This run uses the ASAP7 PDK with modified .lib files. The gates' delay, capacitance and power values were changed, so the results differ from those of the original ASAP7. The other PDK files (.lef, .gds, wire RC) are unchanged.

===== src/rtl/dmem_port_arbiter.sv =====
// Single data-memory port sequencer shared by the pipeline MEM stage (core) and a host/loader.
// Optional host starvation guard is enabled by defining DMEM_ARB_STARVE_GUARD_EN.
module dmem_port_arbiter #(
    parameter int unsigned RD_LAT     = 1,
    parameter int unsigned STARVE_LIM = 4
) (
    input  logic        clk,
    input  logic        reset,
    input  logic        core_req,
    input  logic        core_we,
    input  logic [63:0] core_addr,
    input  logic [63:0] core_wdata,
    output logic [63:0] core_rdata,
    output logic        core_done,
    output logic        core_stall,
    input  logic        host_req,
    input  logic        host_we,
    input  logic [63:0] host_addr,
    input  logic [63:0] host_wdata,
    output logic [63:0] host_rdata,
    output logic        host_done,
    output logic        mem_en,
    output logic        mem_we,
    output logic [63:0] mem_addr,
    output logic [63:0] mem_wdata,
    input  logic [63:0] mem_rdata
);

    typedef enum logic [1:0] {
        IDLE  = 2'd0,
        ISSUE = 2'd1,
        WAIT  = 2'd2,
        DONE  = 2'd3
    } state_t;

    localparam logic [3:0] CNT_LOAD     = 4'(RD_LAT - 1);
    localparam logic [3:0] STARVE_LIM_C = 4'(STARVE_LIM);

    state_t      state_q, state_d;
    logic [3:0]  cnt_q, cnt_d;
    logic        id_host_q, id_host_d;
    logic        we_q, we_d;
    logic [63:0] addr_q, addr_d;
    logic [63:0] wdata_q, wdata_d;
    logic [63:0] core_rdata_q, core_rdata_d;
    logic [63:0] host_rdata_q, host_rdata_d;
    logic        mem_en_q, mem_en_d;
    logic        mem_we_q, mem_we_d;
    logic        core_done_q, core_done_d;
    logic        host_done_q, host_done_d;
    logic        starve_force_s;
    logic        grant_host_s;

`ifdef DMEM_ARB_STARVE_GUARD_EN
    logic [3:0]  host_wait_q, host_wait_d;

    assign starve_force_s = (host_wait_q == STARVE_LIM_C);
`else
    assign starve_force_s = 1'b0;
`endif

    // Core has fixed priority unless the host has lost too many arbitrations in a row
    assign grant_host_s = host_req & (~core_req | starve_force_s);

    // Next-state, transaction latch and registered-output computation
    always_comb begin
        state_d      = state_q;
        cnt_d        = cnt_q;
        id_host_d    = id_host_q;
        we_d         = we_q;
        addr_d       = addr_q;
        wdata_d      = wdata_q;
        core_rdata_d = core_rdata_q;
        host_rdata_d = host_rdata_q;
`ifdef DMEM_ARB_STARVE_GUARD_EN
        host_wait_d  = host_wait_q;
`endif
        case (state_q)
            IDLE: begin
                if (core_req | host_req) begin
                    id_host_d = grant_host_s;
                    we_d      = grant_host_s ? host_we    : core_we;
                    addr_d    = grant_host_s ? host_addr  : core_addr;
                    wdata_d   = grant_host_s ? host_wdata : core_wdata;
                    state_d   = ISSUE;
`ifdef DMEM_ARB_STARVE_GUARD_EN
                    if (grant_host_s) begin
                        host_wait_d = 4'd0;
                    end else if (host_req) begin
                        host_wait_d = host_wait_q + 4'd1;
                    end else begin
                        host_wait_d = host_wait_q;
                    end
`endif
                end else begin
                    state_d = IDLE;
                end
            end
            ISSUE: begin
                if (we_q) begin
                    state_d = DONE;
                end else begin
                    cnt_d   = CNT_LOAD;
                    state_d = WAIT;
                end
            end
            WAIT: begin
                if (cnt_q == 4'd0) begin
                    if (id_host_q) begin
                        host_rdata_d = mem_rdata;
                    end else begin
                        core_rdata_d = mem_rdata;
                    end
                    state_d = DONE;
                end else begin
                    cnt_d   = cnt_q - 4'd1;
                    state_d = WAIT;
                end
            end
            DONE: begin
                state_d = IDLE;
            end
            default: begin
                state_d = IDLE;
            end
        endcase

        // Strobes are computed from the next state so they coincide with ISSUE/DONE
        mem_en_d    = (state_d == ISSUE);
        mem_we_d    = (state_d == ISSUE) & we_d;
        core_done_d = (state_d == DONE) & ~id_host_d;
        host_done_d = (state_d == DONE) & id_host_d;
    end

    // State and output registers
    always_ff @(posedge clk or posedge reset) begin
        if (reset) begin
            state_q      <= IDLE;
            cnt_q        <= 4'd0;
            id_host_q    <= 1'b0;
            we_q         <= 1'b0;
            addr_q       <= 64'd0;
            wdata_q      <= 64'd0;
            core_rdata_q <= 64'd0;
            host_rdata_q <= 64'd0;
            mem_en_q     <= 1'b0;
            mem_we_q     <= 1'b0;
            core_done_q  <= 1'b0;
            host_done_q  <= 1'b0;
        end else begin
            state_q      <= state_d;
            cnt_q        <= cnt_d;
            id_host_q    <= id_host_d;
            we_q         <= we_d;
            addr_q       <= addr_d;
            wdata_q      <= wdata_d;
            core_rdata_q <= core_rdata_d;
            host_rdata_q <= host_rdata_d;
            mem_en_q     <= mem_en_d;
            mem_we_q     <= mem_we_d;
            core_done_q  <= core_done_d;
            host_done_q  <= host_done_d;
        end
    end

`ifdef DMEM_ARB_STARVE_GUARD_EN
    // Count of consecutive host arbitration losses
    always_ff @(posedge clk or posedge reset) begin
        if (reset) begin
            host_wait_q <= 4'd0;
        end else begin
            host_wait_q <= host_wait_d;
        end
    end
`endif

    assign core_rdata = core_rdata_q;
    assign host_rdata = host_rdata_q;
    assign core_done  = core_done_q;
    assign host_done  = host_done_q;
    assign mem_en     = mem_en_q;
    assign mem_we     = mem_we_q;
    assign mem_addr   = addr_q;
    assign mem_wdata  = wdata_q;
    assign core_stall = core_req & ~core_done_q;

endmodule


===== config.mk =====
export PLATFORM = asap7
export DESIGN_NAME = dmem_port_arbiter
export DESIGN_NICKNAME = d
export VERILOG_FILES = /design/src/rtl/dmem_port_arbiter.sv
export SDC_FILE = /design/constraint.sdc
export NUM_CORES = 1
export LEC_CHECK = 0
export BUFFER_PORTS_ARGS = -buffer_cell BUFx2_ASAP7_75t_R
export CAP_MARGIN = 20
export CORE_ASPECT_RATIO = 1.5
export CORE_MARGIN = 2.5
export CORE_UTILIZATION = 50
export CORNER = TC
export CTS_BUF_LIST = BUFx4_ASAP7_75t_R
export CTS_CLUSTER_DIAMETER = 5
export DETAILED_ROUTE_END_ITERATION = 12
export PLACE_DENSITY = 0.83
export REMOVE_ABC_BUFFERS = 1
export SYNTH_ARGS = -nofsm -noshare
export SYNTH_HDL_FRONTEND = slang
export SYNTH_SLANG_ARGS = --single-unit
export TC_NLDM_LIB_FILES = /design/modified/asap7sc7p5t_AO_RVT_TT_nldm_211120.lib /design/modified/asap7sc7p5t_INVBUF_RVT_TT_nldm_220122.lib /design/modified/asap7sc7p5t_OA_RVT_TT_nldm_211120.lib /design/modified/asap7sc7p5t_SIMPLE_RVT_TT_nldm_211120.lib /design/modified/asap7sc7p5t_SEQ_RVT_TT_nldm_220123.lib

===== constraint.sdc =====
# times in ps, capacitances in fF
create_clock -name clk -period 890 [get_ports clk]
set_clock_uncertainty 10 [all_clocks]
set_input_delay 44.5 -clock clk [delete_from_list [all_inputs] [get_ports clk]]
set_output_delay 44.5 -clock clk [all_outputs]
set_load 2 [all_outputs]

===== asap7_excerpts/config.mk =====
# Some lines of asap7/config.mk
# A value set with ?= is a default, which the design's own settings replace.
export DONT_USE_CELLS          = *x1p*_ASAP7* *xp*_ASAP7*
export DONT_USE_CELLS          += SDF* ICG*
export IO_PLACER_H             ?= M4
export IO_PLACER_V             ?= M5
export PLACE_DENSITY ?= 0.60
export MIN_ROUTING_LAYER       ?= M2
export MIN_CLK_ROUTING_LAYER   ?= M4
export MAX_ROUTING_LAYER       ?= M7

===== asap7_excerpts/tech.lef =====
# Some lines of asap7/lef/asap7_tech_1x_201209.lef
LAYER M2
  TYPE ROUTING ;
  DIRECTION HORIZONTAL ;
  WIDTH 0.018 ;
  PITCH 0.045 0.036 ;
END M2
LAYER M3
  TYPE ROUTING ;
  DIRECTION VERTICAL ;
  PITCH 0.036 ;
  WIDTH 0.018 ;
END M3
LAYER M4
  TYPE ROUTING ;
  DIRECTION HORIZONTAL ;
  PITCH 0.048 ;
  WIDTH 0.024 ;
END M4
LAYER M5
  TYPE ROUTING ;
  DIRECTION VERTICAL ;
  PITCH 0.048 ;
  WIDTH 0.024 ;
END M5
LAYER M6
  TYPE ROUTING ;
  DIRECTION HORIZONTAL ;
  PITCH 0.064 ;
  WIDTH 0.032 ;
END M6
LAYER M7
  TYPE ROUTING ;
  DIRECTION VERTICAL ;
  PITCH 0.064 ;
  WIDTH 0.032 ;
  TYPE ROUTING ;
  DIRECTION VERTICAL ;
END M7
# Some lines of asap7/lef/asap7sc7p5t_28_R_1x_220121a.lef
SITE asap7sc7p5t
  CLASS CORE ;
  SIZE 0.054 BY 0.270 ;
END asap7sc7p5t

===== asap7_excerpts/setRC.tcl =====
# Some lines of asap7/setRC.tcl
# kohm/um and fF/um, for estimates until the routed wires are extracted.
set_layer_rc -layer M2 -resistance 4.62311E-02 -capacitance 1.84542E-01
set_layer_rc -layer M3 -resistance 3.63251E-02 -capacitance 1.53955E-01
set_layer_rc -layer M4 -resistance 2.03083E-02 -capacitance 1.89434E-01
set_layer_rc -layer M5 -resistance 1.93005E-02 -capacitance 1.71593E-01
set_layer_rc -layer M6 -resistance 1.18619E-02 -capacitance 1.76146E-01
set_layer_rc -layer M7 -resistance 1.25311E-02 -capacitance 1.47030E-01
set_wire_rc -signal -resistance 3.23151E-02 -capacitance 1.73323E-01
set_wire_rc -clock -resistance 5.13971E-02 -capacitance 1.44549E-01

===== asap7_excerpts/modified/cells.lib =====
/* modified .lib: these are not the original PDK's values */
/* An excerpt, not the whole library; the values are the modified ones that the flow read. Cells:
   for some kinds of gate, the type with the most instances after synthesis of the first run. Some
   cells of the worst setup path after synthesis of the first run are included. Delay tables are
   given for some arcs of that path, cut to the rows and columns near its slews and loads. Of an
   arc's conditions, only those that set its delay on the path are kept. Further tables are
   examples, with their first few index points only. All files have the units and conditions of the
   first. Everything else is left out. */
/* /design/modified/asap7sc7p5t_AO_RVT_TT_nldm_211120.lib (modified) */
library (asap7sc7p5t_AO_RVT_TT_nldm_211120) {
  delay_model : table_lookup;
  capacitive_load_unit (1,ff);
  leakage_power_unit : "1pW";
  time_unit : "1ps";
  voltage_unit : "1V";
  input_threshold_pct_fall : 50;
  input_threshold_pct_rise : 50;
  nom_voltage : 0.7;
  output_threshold_pct_fall : 50;
  output_threshold_pct_rise : 50;
  slew_lower_threshold_pct_fall : 10;
  slew_lower_threshold_pct_rise : 10;
  slew_upper_threshold_pct_fall : 90;
  slew_upper_threshold_pct_rise : 90;
  lu_table_template (delay_template_7x7_x1) {
    variable_1 : input_net_transition;
    variable_2 : total_output_net_capacitance;
  }
  cell (AO21x1_ASAP7_75t_R) {
    area : 0.08748;
    leakage_power () {
      value : 172.293;
    }
    pin (Y) {
      direction : output;
      function : "(A1 * A2) + (B)";
      max_capacitance : 46.08;
      timing () {
        related_pin : "A1";
        timing_sense : positive_unate;
        timing_type : combinational;
        cell_rise (delay_template_7x7_x1) {
          index_1 ("5, 10");
          index_2 ("0.72, 1.44, 2.88");
          values ( \
            "13.4628, 16.1052, 20.9067", \
            "14.3574, 16.9985, 21.7956" \
          );
        }
      }
    }
    pin (A1) {
      direction : input;
      capacitance : 0.600507;
      rise_capacitance : 0.600507;
      fall_capacitance : 0.591277;
    }
    pin (A2) {
      direction : input;
      capacitance : 0.615622;
      rise_capacitance : 0.615622;
      fall_capacitance : 0.615179;
    }
    pin (B) {
      direction : input;
      capacitance : 0.616396;
      rise_capacitance : 0.609671;
      fall_capacitance : 0.616396;
    }
  }
}
/* /design/modified/asap7sc7p5t_INVBUF_RVT_TT_nldm_220122.lib (modified) */
library (asap7sc7p5t_INVBUF_RVT_TT_nldm_211120) {
  lu_table_template (delay_template_7x7_x1) {
    variable_1 : input_net_transition;
    variable_2 : total_output_net_capacitance;
  }
  cell (BUFx2_ASAP7_75t_R) {
    area : 0.0729;
    leakage_power () {
      value : 296.044;
    }
    pin (Y) {
      direction : output;
      function : "A";
      max_capacitance : 92.16;
    }
    pin (A) {
      direction : input;
      capacitance : 0.630449;
      rise_capacitance : 0.630449;
      fall_capacitance : 0.630391;
    }
  }
  cell (BUFx6f_ASAP7_75t_R) {
    area : 0.1458;
    pin (Y) {
      direction : output;
      function : "A";
      max_capacitance : 184.32;
      timing () {
        related_pin : "A";
        timing_sense : positive_unate;
        timing_type : combinational;
        cell_rise (delay_template_7x7_x1) {
          index_1 ("10, 20, 40");
          index_2 ("2.88, 5.76, 11.52, 23.04");
          values ( \
            "15.4347, 17.7062, 21.7093, 29.1791", \
            "18.542, 20.8043, 24.7907, 32.2538", \
            "23.2277, 25.5593, 29.5895, 37.09" \
          );
        }
      }
    }
    pin (A) {
      direction : input;
      capacitance : 1.41939;
      rise_capacitance : 1.41799;
      fall_capacitance : 1.41939;
    }
  }
  cell (INVx1_ASAP7_75t_R) {
    area : 0.04374;
    leakage_power () {
      value : 111.015;
    }
    pin (Y) {
      direction : output;
      function : "!A";
      max_capacitance : 46.08;
      timing () {
        related_pin : "A";
        timing_sense : negative_unate;
        timing_type : combinational;
        cell_rise (delay_template_7x7_x1) {
          index_1 ("5, 10");
          index_2 ("0.72, 1.44, 2.88");
          values ( \
            "5.38758, 7.67618, 12.1489", \
            "6.7855, 9.0604, 13.5041" \
          );
        }
      }
    }
    pin (A) {
      direction : input;
      capacitance : 0.719116;
      rise_capacitance : 0.719116;
      fall_capacitance : 0.718791;
    }
  }
}
/* /design/modified/asap7sc7p5t_OA_RVT_TT_nldm_211120.lib (modified) */
library (asap7sc7p5t_OA_RVT_TT_nldm_211120) {
  lu_table_template (delay_template_7x7_x1) {
    variable_1 : input_net_transition;
    variable_2 : total_output_net_capacitance;
  }
  power_lut_template (power_template_7x7_x1) {
    variable_1 : input_transition_time;
    variable_2 : total_output_net_capacitance;
  }
  cell (OA21x2_ASAP7_75t_R) {
    area : 0.10206;
    leakage_power () {
      value : 277.402;
    }
    pin (Y) {
      direction : output;
      function : "(A1 * B) + (A2 * B)";
      max_capacitance : 92.16;
      timing () {
        related_pin : "B";
        timing_sense : positive_unate;
        timing_type : combinational;
        when : "(A1 * !A2)";
        cell_rise (delay_template_7x7_x1) {
          index_1 ("5, 10");
          index_2 ("1.44, 2.88, 5.76");
          values ( \
            "17.8701, 20.8858, 26.1168", \
            "18.8138, 21.8281, 27.0703" \
          );
        }
      }
      internal_power () {
        related_pin : "B";
        when : "(!A1 * A2)";
        rise_power (power_template_7x7_x1) {
          index_1 ("5, 10, 20");
          index_2 ("1.44, 2.88, 5.76");
          values ( \
            "0.303789, 0.318469, 0.333364", \
            "0.297312, 0.31155, 0.326825", \
            "0.289993, 0.296585, 0.313175" \
          );
        }
      }
    }
    pin (A1) {
      direction : input;
      capacitance : 0.599059;
      rise_capacitance : 0.590917;
      fall_capacitance : 0.599059;
    }
    pin (A2) {
      direction : input;
      capacitance : 0.631682;
      rise_capacitance : 0.630638;
      fall_capacitance : 0.631682;
    }
    pin (B) {
      direction : input;
      capacitance : 0.618466;
      rise_capacitance : 0.618466;
      fall_capacitance : 0.61032;
    }
  }
}
/* /design/modified/asap7sc7p5t_SIMPLE_RVT_TT_nldm_211120.lib (modified) */
library (asap7sc7p5t_SIMPLE_RVT_TT_nldm_211120) {
  lu_table_template (delay_template_7x7_x1) {
    variable_1 : input_net_transition;
    variable_2 : total_output_net_capacitance;
  }
  power_lut_template (power_template_7x7_x1) {
    variable_1 : input_transition_time;
    variable_2 : total_output_net_capacitance;
  }
  cell (AND3x1_ASAP7_75t_R) {
    area : 0.08748;
    leakage_power () {
      value : 192.452;
    }
    pin (Y) {
      direction : output;
      function : "(A * B * C)";
      max_capacitance : 46.08;
    }
    pin (A) {
      direction : input;
      capacitance : 0.60155;
      rise_capacitance : 0.600884;
      fall_capacitance : 0.60155;
    }
    pin (B) {
      direction : input;
      capacitance : 0.564075;
      rise_capacitance : 0.564075;
      fall_capacitance : 0.551923;
    }
    pin (C) {
      direction : input;
      capacitance : 0.563336;
      rise_capacitance : 0.563336;
      fall_capacitance : 0.550063;
    }
  }
  cell (AND4x2_ASAP7_75t_R) {
    area : 0.11664;
    pin (Y) {
      direction : output;
      function : "(A * B * C * D)";
      max_capacitance : 92.16;
      timing () {
        related_pin : "D";
        timing_sense : positive_unate;
        timing_type : combinational;
        cell_rise (delay_template_7x7_x1) {
          index_1 ("20, 40");
          index_2 ("1.44, 2.88");
          values ( \
            "46.4359, 52.1707", \
            "49.7592, 55.4963" \
          );
        }
      }
    }
    pin (A) {
      direction : input;
      capacitance : 0.605984;
      rise_capacitance : 0.604997;
      fall_capacitance : 0.605984;
    }
    pin (B) {
      direction : input;
      capacitance : 0.562178;
      rise_capacitance : 0.562178;
      fall_capacitance : 0.551026;
    }
    pin (C) {
      direction : input;
      capacitance : 0.559657;
      rise_capacitance : 0.559657;
      fall_capacitance : 0.547163;
    }
    pin (D) {
      direction : input;
      capacitance : 0.577132;
      rise_capacitance : 0.577132;
      fall_capacitance : 0.564191;
    }
  }
  cell (NAND2x1_ASAP7_75t_R) {
    area : 0.08748;
    leakage_power () {
      value : 216.228;
    }
    pin (Y) {
      direction : output;
      function : "(!A) + (!B)";
      max_capacitance : 46.08;
      timing () {
        related_pin : "A";
        timing_sense : negative_unate;
        timing_type : combinational;
        cell_rise (delay_template_7x7_x1) {
          index_1 ("5, 10");
          index_2 ("0.72, 1.44");
          values ( \
            "9.02808, 11.6069", \
            "10.5205, 13.184" \
          );
        }
      }
      internal_power () {
        related_pin : "B";
        rise_power (power_template_7x7_x1) {
          index_1 ("5, 10");
          index_2 ("0.72, 1.44");
          values ( \
            "0.395546, 0.41128", \
            "0.379985, 0.392312" \
          );
        }
      }
    }
    pin (A) {
      direction : input;
      capacitance : 0.980281;
      rise_capacitance : 0.980281;
      fall_capacitance : 0.944431;
    }
    pin (B) {
      direction : input;
      capacitance : 0.980428;
      rise_capacitance : 0.978955;
      fall_capacitance : 0.980428;
    }
  }
  cell (NOR2x1_ASAP7_75t_R) {
    area : 0.08748;
    leakage_power () {
      value : 195.309;
    }
    pin (Y) {
      direction : output;
      function : "(!A * !B)";
      max_capacitance : 46.08;
      timing () {
        related_pin : "A";
        timing_sense : negative_unate;
        timing_type : combinational;
        cell_rise (delay_template_7x7_x1) {
          index_1 ("5, 10");
          index_2 ("0.72, 1.44, 2.88");
          values ( \
            "8.54645, 11.13, 16.2197", \
            "9.93105, 12.535, 17.6512" \
          );
        }
      }
    }
    pin (A) {
      direction : input;
      capacitance : 1.31178;
      rise_capacitance : 1.2625;
      fall_capacitance : 1.31178;
    }
    pin (B) {
      direction : input;
      capacitance : 1.33251;
      rise_capacitance : 1.33251;
      fall_capacitance : 1.32927;
    }
  }
  cell (OR2x2_ASAP7_75t_R) {
    area : 0.08748;
    leakage_power () {
      value : 312.387;
    }
    pin (Y) {
      direction : output;
      function : "(A) + (B)";
      max_capacitance : 92.16;
    }
    pin (A) {
      direction : input;
      capacitance : 0.567523;
      rise_capacitance : 0.554913;
      fall_capacitance : 0.567523;
    }
    pin (B) {
      direction : input;
      capacitance : 0.583256;
      rise_capacitance : 0.583256;
      fall_capacitance : 0.581906;
    }
  }
  cell (OR2x4_ASAP7_75t_R) {
    area : 0.11664;
    pin (Y) {
      direction : output;
      function : "(A) + (B)";
      max_capacitance : 184.32;
      timing () {
        related_pin : "B";
        timing_sense : positive_unate;
        timing_type : combinational;
        cell_rise (delay_template_7x7_x1) {
          index_1 ("5, 10, 20, 40");
          index_2 ("2.88, 5.76, 11.52");
          values ( \
            "17.025, 19.7198, 24.3107", \
            "18.2237, 20.9313, 25.5795", \
            "20.6783, 23.3615, 27.949", \
            "25.3405, 27.9883, 32.5677" \
          );
        }
      }
    }
    pin (A) {
      direction : input;
      capacitance : 0.566073;
      rise_capacitance : 0.552399;
      fall_capacitance : 0.566073;
    }
    pin (B) {
      direction : input;
      capacitance : 0.582347;
      rise_capacitance : 0.582347;
      fall_capacitance : 0.582105;
    }
  }
  cell (TIEHIx1_ASAP7_75t_R) {
    area : 0.04374;
    leakage_power () {
      value : 1.15742;
    }
    pin (H) {
      direction : output;
      function : "1";
    }
  }
  cell (XOR2x2_ASAP7_75t_R) {
    area : 0.16038;
    leakage_power () {
      value : 488.162;
    }
    pin (Y) {
      direction : output;
      function : "(A * !B) + (!A * B)";
      max_capacitance : 92.16;
      timing () {
        related_pin : "A";
        timing_sense : positive_unate;
        timing_type : combinational;
        when : "!B";
        cell_rise (delay_template_7x7_x1) {
          index_1 ("5, 10");
          index_2 ("1.44, 2.88, 5.76");
          values ( \
            "26.8769, 31.4351, 39.2471", \
            "28.2844, 32.8394, 40.6513" \
          );
        }
      }
    }
    pin (A) {
      direction : input;
      capacitance : 1.105;
      rise_capacitance : 1.00698;
      fall_capacitance : 1.105;
    }
    pin (B) {
      direction : input;
      capacitance : 1.16644;
      rise_capacitance : 1.16644;
      fall_capacitance : 1.1572;
    }
  }
}
/* /design/modified/asap7sc7p5t_SEQ_RVT_TT_nldm_220123.lib (modified) */
library (asap7sc7p5t_SEQ_RVT_TT_nldm_220123) {
  lu_table_template (delay_template_7x7) {
    variable_1 : input_net_transition;
    variable_2 : total_output_net_capacitance;
  }
  power_lut_template (passive_power_template_7x1) {
    variable_1 : input_transition_time;
  }
  cell (DFFASRHQNx1_ASAP7_75t_R) {
    area : 0.37908;
    leakage_power () {
      value : 484.772;
    }
    pin (QN) {
      direction : output;
      function : "IQN";
      max_capacitance : 46.08;
      timing () {
        related_pin : "CLK";
        timing_sense : non_unate;
        timing_type : rising_edge;
        cell_rise (delay_template_7x7) {
          index_1 ("5, 10, 20");
          index_2 ("2.88, 5.76, 11.52");
          values ( \
            "73.4518, 89.3928, 116.827", \
            "75.4054, 91.3474, 118.782", \
            "79.2061, 95.1426, 122.6" \
          );
        }
      }
    }
    pin (CLK) {
      direction : input;
      capacitance : 0.587882;
      rise_capacitance : 0.587882;
      fall_capacitance : 0.585592;
      internal_power () {
        when : "(!D * !RESETN * !SETN * !QN)";
        rise_power (passive_power_template_7x1) {
          index_1 ("5, 10, 20");
          values ( \
            "0.518007, 0.51237, 0.502902" \
          );
        }
      }
    }
    pin (D) {
      direction : input;
      capacitance : 0.713332;
      rise_capacitance : 0.713332;
      fall_capacitance : 0.709619;
    }
    pin (RESETN) {
      direction : input;
      capacitance : 0.939533;
      rise_capacitance : 0.939533;
      fall_capacitance : 0.936401;
    }
    pin (SETN) {
      direction : input;
      capacitance : 1.3709;
      rise_capacitance : 1.36809;
      fall_capacitance : 1.3709;
    }
    ff (IQN,IQNN) {
      clear : "!SETN";
      clocked_on : "CLK";
      next_state : "!D";
      preset : "!RESETN";
    }
  }
}

The following results are with the modified .lib, not the original.
Use of the excerpt's cells after synthesis of the first run --
Cells by type:
- INVx1 | number 271, area 11.854 sq um
- DFFASRHQNx1 | number 268, area 101.593 sq um
- OA21x2 | number 258, area 26.331 sq um
- NAND2x1 | number 195, area 17.059 sq um
- AO21x1 | number 132, area 11.547 sq um
- AND3x1 | number 131, area 11.460 sq um
- BUFx2 | number 91, area 6.634 sq um
- OR2x2 | number 43, area 3.762 sq um
- OR2x4 | number 21, area 2.449 sq um
- BUFx6f | number 8, area 1.166 sq um
- AND4x2 | number 2, area 0.233 sq um
- NOR2x1 | number 2, area 0.175 sq um
- XOR2x2 | number 1, area 0.160 sq um
- TIEHIx1 | number 1, area 0.044 sq um
- other types (9) | number 20, area 2.289 sq um
- all cells | number 1444, area 196.757 sq um

Worst setup path after synthesis of the first run, arc by arc --
OpenSTA, ideal clock, no wires.
Start of the path: kind reg2reg, launch clock arrival 0.0 ps
Arcs:
- DFFASRHQNx1 | arc CLK -> QN, transitions rise -> rise, slew at the input 0.0 ps, fanout 5, output load 4.11 fF, cell delay 78.3 ps
- AND4x2 | arc C -> Y, transitions rise -> rise, slew at the input 55.9 ps, fanout 5, output load 4.05 fF, cell delay 63.0 ps
- AND4x2 | arc D -> Y, transitions rise -> rise, slew at the input 35.1 ps, fanout 1, output load 1.42 fF, cell delay 48.9 ps
- BUFx6f | arc A -> Y, transitions rise -> rise, slew at the input 20.8 ps, fanout 10, output load 10.84 fF, cell delay 24.5 ps
- BUFx6f | arc A -> Y, transitions rise -> rise, slew at the input 19.0 ps, fanout 10, output load 5.83 fF, cell delay 20.6 ps
- OR2x4 | arc B -> Y, transitions rise -> rise, slew at the input 12.2 ps, fanout 1, output load 0.62 fF, cell delay 16.6 ps
- OA21x2 | arc B -> Y, transitions rise -> rise, slew at the input 6.5 ps, fanout 1, output load 0.71 fF, cell delay 16.6 ps
At the end point: arrival 268.5 ps, data required time 858.9 ps, setup slack 590.5 ps

The following results are with the modified .lib, not the original.
==> impl_metrics.tcl, run 1 <==
set metrics [dict create \
    status "complete, but fails checks" \
    violations "slew limit" \
    path_clk_slew_ps 20 \
    fin_crit_sh 0.571 \
    period_needed_ps 508 \
    p_per_area_nw_per_um2 10700 \
    grt_pass1_wl_um 10700 \
    cts_tree "done" \
    p_comb_frac 0.500 \
    cts_buffers 42 \
    io_buffer_count 586 \
    cts_setup_buffers 0 \
    arrival_ps 571 \
    relSlewSlack -0.131 \
    drive_gt1_frac 0.583 \
    hp-class "input port to flip-flop" \
    vias 21900 \
    ant_nets 0 \
    worstPathMaxFanout 107 \
    yosysMostFrequentCell "INVx1" \
    dp.cells 2385 \
    power.switching_mw 0.955 \
    holdBufCountCts 495 \
    htree_levels 2 \
    ys_seq_area_frac 0.516 \
    cts_root_buf "BUFx4" \
    vias_per_cell 6.77 \
    syn-cell-area_sq_um 197 \
    nets 3364 \
    p_leak_nw 444 \
    clock_sinks 268 \
    synth_warnings 1 \
    hold_viol_final 0 \
    wirelength_um 8650 \
    clock_latency_ps 95 \
    dpl.hpwl_um 4910 \
    syn_avg_cell_area_sq_um 0.136 \
    rsz0062_at_grt "no" \
    yosys.area.top_type_share 0.516 \
    power.internal_mw 2.41 \
    routabilityCongestion 0.612 \
    fin_util 0.811 \
    grt_max_degree 177 \
    core_sq_um 388 \
    synthTopCellsByArea "DFFASRHQNx1, OA21x2, NAND2x1" \
    first_pass_iters 4 \
    io-pin-count 587 \
    fillers 1117 \
    synthTopCellsByCount "INVx1, DFFASRHQNx1, OA21x2" \
    critical-path-slowest-cell "DFFASRHQNx1" \
    rows 89 \
    wl_per_cell_um 2.67 \
    worstMarginPinSlew_ps 362 \
    synth_cells 1444 \
    synth_seq_cells 268 \
    overflow 0 \
    p_clk_frac 0.090 \
    setup_violations 0 \
    synth_area_leader_cell "DFFASRHQNx1" \
    clockBufferDepth 3 \
    area_delta_synth_final_pct 59.8 \
    dieWidth_um 21.2 \
    dieArea_sq_um 621 \
    ir_drop_uv 6010 \
    fin_cells 3242 \
    die_y_um 29.3 \
    critPathMaxStageDelay_ps 106 \
    async_flop_share 1.00 \
    worstSetupStartpointType "flip-flop" \
    initial_utilization 0.507 \
    grt_pass1_vias 18000 \
    pwr-share-seq 0.410 \
    diodes 0 \
    critPathCaptureType "flip-flop" \
    slew_violations 103 \
    grt_util_all_layers 0.137 \
    maxCapViolCount 0 \
    required_ps 953 \
    swShare 0.284 \
    setup_tns_ps 0 \
    fmaxAchievable_mhz 1970 \
    critPathKind "flip-flop to flip-flop" \
    drc 0 \
    synth_cell_types 23 \
    synth_ff_type "DFFASRHQNx1" \
    drt-initial-drc-count 648 \
    crit_chain "AND4x2 > NAND3x1 > BUFx6f > NAND2x1 > OA21x2 > BUFx2" \
]
[final timing paths]
path	from	end	slack (ps)	cells after the start
min in group asynchronous	reset	mem_wdata[32]	13	6
setup reg to reg	state_q[0]	core_rdata[36]	382	6
hold reg to reg	mem_wdata[1]	mem_wdata[1]	63	2
max in group asynchronous	reset	mem_addr[18]	743	6
setup / recovery	state_q[0]	core_rdata[36]	382	6
hold / removal	core_req	host_done	5	5
[flip-flops by register name, summed over array words and instances (netlist names), 2 cells and up]
register    cells
cnt_q           4
core_rdata     64
host_rdata     64
mem_addr       64
mem_wdata      64
state_q         2
[metrics by stage]
| step | worst slack, ps | total power [mW] | hold WS [ps] | cell area (sq um) |
|---|---|---|---|---|
| floorplan | 39.8 | 2.53 | 40.4 | 201 |
| global placement | 475 | 2.75 | 57.3 | 250 |
| detailed placement | 463 | 2.76 | 57.4 | 250 |
| CTS | 436 | 3.20 | -33.0 | 293 |
| global route | 386 | 3.42 | -1.41 | 314 |
| finish | 382 | 3.36 | 4.82 | 314 |
[worst max-delay path: cells and delay by family (launching register included)]
kind                   cells  cell delay (ps)
buffers and inverters      2               88
and+or+nand+nor            3              184
AOI/OAI and AO/OA          1               24
DFF                        1              106
[power by group through the flow]
| stage | clock [mW] | combinational, mW | sequential, mW |
|---|---|---|---|
| floorplan | 0 | 1.16 | 1.38 |
| global placement | 0 | 1.37 | 1.38 |
| detailed placement | 0 | 1.38 | 1.38 |
| CTS | 0.296 | 1.54 | 1.36 |
| global route | 0.311 | 1.72 | 1.38 |
| finish | 0.301 | 1.68 | 1.38 |
[kinds of logic after synthesis]
family	synth area share
compound gates	0.198
flops	0.516
other cells	0.000222
buf+inv	0.0999
simple gates	0.184
xor+xnor	0.000815
[placed cells by master, fill, tap and decap left out, drive strengths merged, types with 2 or more instances in the layout]
master | netlist | routed
AND4 | 2 | 2
AOI21 | 3 | 3
TIEHI | 1 | 268
OR2 | 64 | 64
AND3 | 132 | 132
AO21 | 132 | 132
BUF | 99 | 1446
NOR2 | 2 | 2
AND2 | 4 | 4
OR3 | 3 | 3
INV | 271 | 277
AO32 | 3 | 3
OA21 | 258 | 258
NAND2 | 196 | 196
DFFASRHQN | 268 | 268
OAI21 | 3 | 3
[layer usage]
| layer | part of all wire | wire length, um | vias to the layer above | GRT usage |
|---|---|---|---|---|
| M1 | - | - | 7452 | - |
| M2 | 0.26 | 2250 | 11100 | 0.268 |
| M3 | 0.46 | 3950 | 3034 | 0.251 |
| M4 | 0.23 | 2030 | 361 | 0.118 |
| M5 | 0.048 | 413 | 10 | 0.0414 |
| M6 | 0.0012 | 10 | 2 | 0 |
| M7 | 0 | 0 | - | 0 |
[final cells by class]
cell class	count	area, sq um	area share
clock inverter	6	0.365	0.00116
timing repair buffer	1382	102	0.323
multi-input combinational	805	75.5	0.240
tie	268	11.7	0.0373
sequential	268	102	0.323
tap	178	5.19	0.0165
clock buffer	64	6.53	0.0208
inverter	271	11.9	0.0379
Note: power is estimated with default switching activity, not from simulation.
==> inputs of run 2 (changes only) <==
--- a/config.mk
+++ b/config.mk
@@ -5,16 +5,17 @@
 export SDC_FILE = /design/constraint.sdc
 export NUM_CORES = 1
 export LEC_CHECK = 0
+export ABC_AREA = 1
 export BUFFER_PORTS_ARGS = -buffer_cell BUFx2_ASAP7_75t_R
 export CAP_MARGIN = 20
 export CORE_ASPECT_RATIO = 1.5
 export CORE_MARGIN = 2.5
-export CORE_UTILIZATION = 50
+export CORE_UTILIZATION = 48
 export CORNER = TC
 export CTS_BUF_LIST = BUFx4_ASAP7_75t_R
 export CTS_CLUSTER_DIAMETER = 5
 export DETAILED_ROUTE_END_ITERATION = 12
-export PLACE_DENSITY = 0.83
+export PLACE_DENSITY = 0.82
 export REMOVE_ABC_BUFFERS = 1
 export SYNTH_ARGS = -nofsm -noshare
 export SYNTH_HDL_FRONTEND = slang
==> constraint.sdc (replaced) <==
# times in ps, capacitances in fF
create_clock -name clk -period 440 [get_ports clk]
set_clock_uncertainty 10 [all_clocks]
set_input_delay 22 -clock clk [delete_from_list [all_inputs] [get_ports clk]]
set_output_delay 22 -clock clk [all_outputs]
set_load 2 [all_outputs]
The following results are with the modified .lib, not the original.
==> run 2 against run 1 <==
Compared with the run above: the run ends with hold timing unresolved; critical path depth is the same; first-iteration DRC count up 44%; non-clock buffer count rose by 428; sequential share of layout area fell by 4.2 points; clock-buffer cell count down 3; area after synthesis up 8.2%; power up 89%; core utilization increased by 2.1 points; cell count increased by 20%; largest power group unchanged.
==> impl_metrics.tcl, run 2 <==
set metrics [dict create \
    grt_pass1_wl_um 11800 \
    crit_chain "NAND2x2 > NOR2x2 > BUFx24 > NOR2x1 > AO21x1 > BUFx2" \
    io_buffer_count 586 \
    async_flop_share 1.00 \
    critPathKind "flip-flop to flip-flop" \
    synth_cell_types 18 \
    arrival_ps 454 \
    synth-compound-area-share 0.199 \
    worstPathMaxFanout 79 \
    p_per_area_nw_per_um2 17500 \
    critPathMaxStageDelay_ps 99 \
    p_comb_frac 0.475 \
    vias_per_cell 6.74 \
    hold_viol_final 80 \
    yosys.area_share.adder 0 \
    clockBufferDepth 3 \
    first_pass_iters 4 \
    wl_per_cell_um 2.68 \
    violations "hold timing" \
    drc 0 \
    overflow 0 \
    placed_cell_area_sq_um 267 \
    path_buf_inv 2 \
    synth_seq_cells 268 \
    synth_warnings 1 \
    worstMarginPinSlew_ps 225 \
    dpl.hpwl_um 5200 \
    synth_xor_area_frac 0.000753 \
    initial_utilization 0.490 \
    hp-class "input port to flip-flop" \
    period_needed_ps 390 \
    fin_util 0.832 \
    wl_m3_um 4820 \
    cts_buffers 45 \
    yosys.area.top_type_share 0.477 \
    clock_sinks 268 \
    required_ps 504 \
    synth_area_leader_cell "DFFASRHQNx1" \
    syn_avg_cell_area_sq_um 0.128 \
    synth_cells 1664 \
    relSlewSlack 0.296 \
    path_delay_family "simple AND/OR/NAND/NOR gates" \
    critical-path-slowest-cell "DFFASRHQNx1" \
    grt_util_all_layers 0.137 \
    yosys.area_share.simple 0.181 \
    cts_tree "done" \
    grt_max_degree 133 \
    synthTopCellsByCount "INVx1, DFFASRHQNx1, OAI21x1" \
    fmaxAchievable_mhz 2560 \
    fin_crit_sh 0.886 \
    die_y_um 30.8 \
    total_power_mw 6.34 \
    top_layer "M6" \
    p_clk_frac 0.097 \
    seq_area_sq_um 102 \
    p_leak_nw 520 \
    diodes 0 \
    multi_input_comb_area_sq_um 81.2 \
    wl_m2_um 2570 \
    vias 26200 \
    pwr-share-seq 0.427 \
    slew_violations 0 \
    synth_ff_type "DFFASRHQNx1" \
    io-pin-count 587 \
    clock_latency_ps 96 \
    swShare 0.343 \
    synth_comb_area_leader "compound AO/OA/AOI/OAI gates" \
    routabilityCongestion 0.595 \
    status "complete, but fails checks" \
    final_common_cell "BUFx2" \
    nets 4003 \
    maxCapViolCount 0 \
    fillers 1010 \
    dieWidth_um 22.2 \
    grt_pass1_vias 19600 \
    drt-initial-drc-count 935 \
    path_clk_slew_ps 22 \
    rsz0062_at_grt "no" \
    rows 94 \
    final_cell_mix "BUFx2, INVx1, DFFASRHQNx1, TIEHIx1, OAI21x1" \
    wirelength_um 10400 \
    synthTopCellsByArea "DFFASRHQNx1, OAI21x1, INVx1" \
    core_sq_um 434 \
    ant_nets 0 \
    setup_violations 0 \
    power.internal_mw 4.17 \
    drive_gt1_frac 0.512 \
    fin_area_sq_um 361 \
    critPathCaptureType "flip-flop" \
    yosysMostFrequentCell "INVx1" \
    fin_hold_ws_ps -19.1 \
    area_delta_synth_final_pct 69.8 \
    worstSetupStartpointType "flip-flop" \
    syn-cell-area_sq_um 213 \
    ir_drop_uv 5200 \
    htree_levels 2 \
    ys_seq_area_frac 0.477 \
    cts_root_buf "BUFx4" \
    power.switching_mw 2.17 \
    wl_m4_um 2370 \
    dieArea_sq_um 683 \
]
run 2: final cells by class:
| type | count | area share |
|---|---|---|
| clock buffer | 61 | 0.0172 |
| clock inverter | 9 | 0.00178 |
| inverter | 473 | 0.0574 |
| multi-input combinational | 811 | 0.225 |
| sequential | 268 | 0.281 |
| tap | 188 | 0.0152 |
| tie | 268 | 0.0324 |
| timing repair buffer | 1810 | 0.370 |
run 2: cell families (layout without fill, tap and decap cells):
logic type	count (synthesis)	count (layout)
flops	268	268
simple gates	414	414
xor+xnor	1	1
compound gates	396	396
buf+inv	584	2353
other cells	1	268
run 2: stage by stage:
step | std cells | worst slack (ps) | TNS [ps]
2_1_floorplan | 1820 | -319 | -149831
5_1_grt | 3888 | 49.4 | 0
4_1_cts | 3239 | 99.2 | 0
6_report | 3888 | 50.0 | 0
3_5_place_dp | 2625 | 111 | 0
3_3_place_gp | 2625 | 117 | 0
run 2: per-layer routing:
layer	up-vias	global-route usage
M7	-	0
M6	0	0
M5	12	0.0471
M4	472	0.109
M3	3869	0.257
M2	13000	0.266
M1	8843	-
run 2: timing repair:
item	in CTS	in global routing
setup buffers	0	0
hold buffers	544	649
endpoints found under the hold margin	322	133
run 2: worst paths after layout:
| kind | start | endpoint | slack [ps] | cells after the start |
|---|---|---|---|---|
| max | state_q[1] | mem_wdata[23] | 50 | 6 |
| min | core_addr[50] | mem_addr[50] | -19 | 6 |
| max reg2reg | state_q[1] | mem_wdata[23] | 50 | 6 |
| min reg2reg | core_rdata[60] | core_rdata[60] | 52 | 1 |
| max in group asynchronous | reset | mem_wdata[59] | 342 | 7 |
| min in group asynchronous | reset | state_q[1] | 16 | 7 |
run 2: worst min-delay path, stage by stage:
cell,delay [ps]
BUFx2,15
NAND2x1,11
OAI21x1,7
BUFx2,18
AO21x1,16
BUFx2,16
run 2: power by group through the flow:
| stage | sequential [mW] | clock, mW | combinational, mW |
|---|---|---|---|
| finish | 2.71 | 0.617 | 3.01 |
| global route | 2.72 | 0.636 | 3.09 |
| floorplan | 2.69 | 0 | 1.66 |
| CTS | 2.66 | 0.597 | 2.53 |
| detailed placement | 2.70 | 0 | 2.25 |
| global placement | 2.69 | 0 | 2.22 |
==> inputs of run 3 (changes only) <==
--- a/config.mk
+++ b/config.mk
@@ -6,7 +6,7 @@
 export NUM_CORES = 1
 export LEC_CHECK = 0
 export ABC_AREA = 1
-export BUFFER_PORTS_ARGS = -buffer_cell BUFx2_ASAP7_75t_R
+export BUFFER_PORTS_ARGS = -buffer_cell BUFx3_ASAP7_75t_R
 export CAP_MARGIN = 20
 export CORE_ASPECT_RATIO = 1.5
 export CORE_MARGIN = 2.5
@@ -15,7 +15,7 @@
 export CTS_BUF_LIST = BUFx4_ASAP7_75t_R
 export CTS_CLUSTER_DIAMETER = 5
 export DETAILED_ROUTE_END_ITERATION = 12
-export PLACE_DENSITY = 0.82
+export PLACE_DENSITY = 0.79
 export REMOVE_ABC_BUFFERS = 1
 export SYNTH_ARGS = -nofsm -noshare
 export SYNTH_HDL_FRONTEND = slang
The following results are with the modified .lib, not the original.
==> run 3 against run 2 <==
Compared with the run above: the flow finishes with violations (hold timing, slew limit); critical path depth up 2; die area unchanged; register-to-register slack better by 5 ps; via count about the same; power up 3.2%; sequential share of layout area down 0.71 points; flip-flop and latch count unchanged; hold slack worse by 2.2 ps; clock-buffer cell count up 4; non-clock buffer count up 5; global-route usage down 0.26 points; sequential power about the same; highest routed layer is now M7.
==> impl_metrics.tcl, run 3 (synthesized netlist as in run 2, its figures left out) <==
set metrics [dict create \
    wl_m2_um 2630 \
    io_buffer_count 586 \
    crit_chain "INVx1 > NAND3x1 > BUFx6f > BUFx24 > OR4x1 > BUFx2 > OAI21x1 > BUFx2" \
    dpl.hpwl_um 5250 \
    nets 4006 \
    grt_pass1_wl_um 11600 \
    path_delay_family "buffers and inverters" \
    violations "hold timing, slew limit" \
    wl_per_cell_um 2.65 \
    cts_tree "done" \
    r2r_slack_ps 55 \
    wirelength_um 10300 \
    critPathCaptureType "flip-flop" \
    hold_viol_final 82 \
    drive_gt1_frac 0.513 \
    drc 0 \
    cts_setup_buffers 0 \
    arrival_ps 448 \
    period_needed_ps 385 \
    ant_nets 0 \
    overflow 0 \
    grt_util_all_layers 0.134 \
    clockBufferDepth 3 \
    core_sq_um 434 \
    fin_cells 3897 \
    critical-path-slowest-cell "DFFASRHQNx1" \
    rsz0062_at_grt "no" \
    io-pin-count 587 \
    slew_violations 24 \
    worstPathMaxFanout 80 \
    wl_m4_um 2320 \
    worstMarginPinSlew_ps 325 \
    dieWidth_um 22.2 \
    critPathMaxStageDelay_ps 100 \
    setup_tns_ps 0 \
    area_delta_synth_final_pct 74.2 \
    fmaxAchievable_mhz 2600 \
    grt_pass1_vias 19500 \
    required_ps 503 \
    cts_root_buf "BUFx4" \
    htree_levels 2 \
    p_leak_nw 567 \
    ir_drop_uv 7220 \
    maxCapViolCount 0 \
    fin_hold_ws_ps -21.2 \
    worstSetupStartpointType "flip-flop" \
    dp.cells 2627 \
    vias_per_cell 6.73 \
    cts_buffers 43 \
    vias 26200 \
    path_clk_slew_ps 21 \
    wl_m3_um 4720 \
    path_buf_inv 5 \
    routabilityCongestion 0.585 \
    cpMostUsedCell "BUFx2" \
    rows 94 \
    initial_utilization 0.490 \
    setup_violations 0 \
    first_pass_iters 7 \
    drt-initial-drc-count 888 \
    p_per_area_nw_per_um2 17600 \
    diodes 0 \
    clock_latency_ps 94 \
    final_cell_mix "BUFx2, BUFx3, INVx1" \
    dieArea_sq_um 683 \
    status "complete, but fails checks" \
    die_y_um 30.8 \
    clock_sinks 268 \
    critPathKind "flip-flop to flip-flop" \
    relSlewSlack -0.0163 \
    total_power_mw 6.54 \
    fin_crit_sh 0.875 \
    hp-class "input port to flip-flop" \
    final_common_cell "BUFx2" \
    grt_max_degree 133 \
]
[run 3: cell types whose count changed in the layout (fill, tap and decap cells not counted), sizes merged]
cell,previous run,this run
BUF,1871,1880
[run 3: where the power goes]
group / switching, mW / internal [mW]
Clock: 0.330 / 0.306
Combinational: 1.49 / 1.71
Sequential: 0.367 / 2.34
[run 3: metrics by stage]
stage               area, sq um  worst slack [ps]  utilization
floorplan                   215              -319            -
global placement            276               117        0.635
detailed placement          276               117        0.635
CTS                         323               101        0.743
global route                371              48.6        0.853
finish                      371              54.9        0.853
[run 3: timing repair]
item                                    in CTS  in global routing
hold endpoints to repair                   326                133
hold buffers                               545                650
endpoints found under the setup margin       0                  0
[run 3: worst paths after layout]
check,cells after the start,from,endpoint
max in group asynchronous,7,reset,host_rdata[28]
worst max-delay path,8,state_q[1],host_rdata[9]
worst min-delay path,6,core_wdata[35],mem_wdata[35]
worst min register to register,1,core_rdata[43],core_rdata[43]
worst max register to register,8,state_q[1],host_rdata[9]
min in group asynchronous,7,reset,mem_wdata[22]
[run 3: cell type report]
class                           instances  area (sq um)
Timing Repair Buffer                 1815           143
Tap cell                              188          5.48
Tie cell                              268          11.7
Clock buffer                           65          6.63
Inverter                              473          20.7
Sequential cell                       268           102
Clock inverter                          9         0.554
Fill cell                            1115          63.7
Multi-Input combinational cell        811          81.2
[run 3: layer usage]
layer / global-route usage / vias up / part of all wire
M2: 0.265 / 13300 / 0.26
M5: 0.0495 / 14 / 0.063
M1: - / 8855 / -
M7: 0.000806 / - / 0.00068
M3: 0.244 / 3575 / 0.46
M6: 0 / 4 / 0.000097
M4: 0.109 / 466 / 0.22
[run 3: worst min-delay path, stage by stage]
cell and delay [ps]:
BUFx3 13, NAND2x1 10, OAI21x1 7, BUFx2 16
AO21x1 15, BUFx2 16
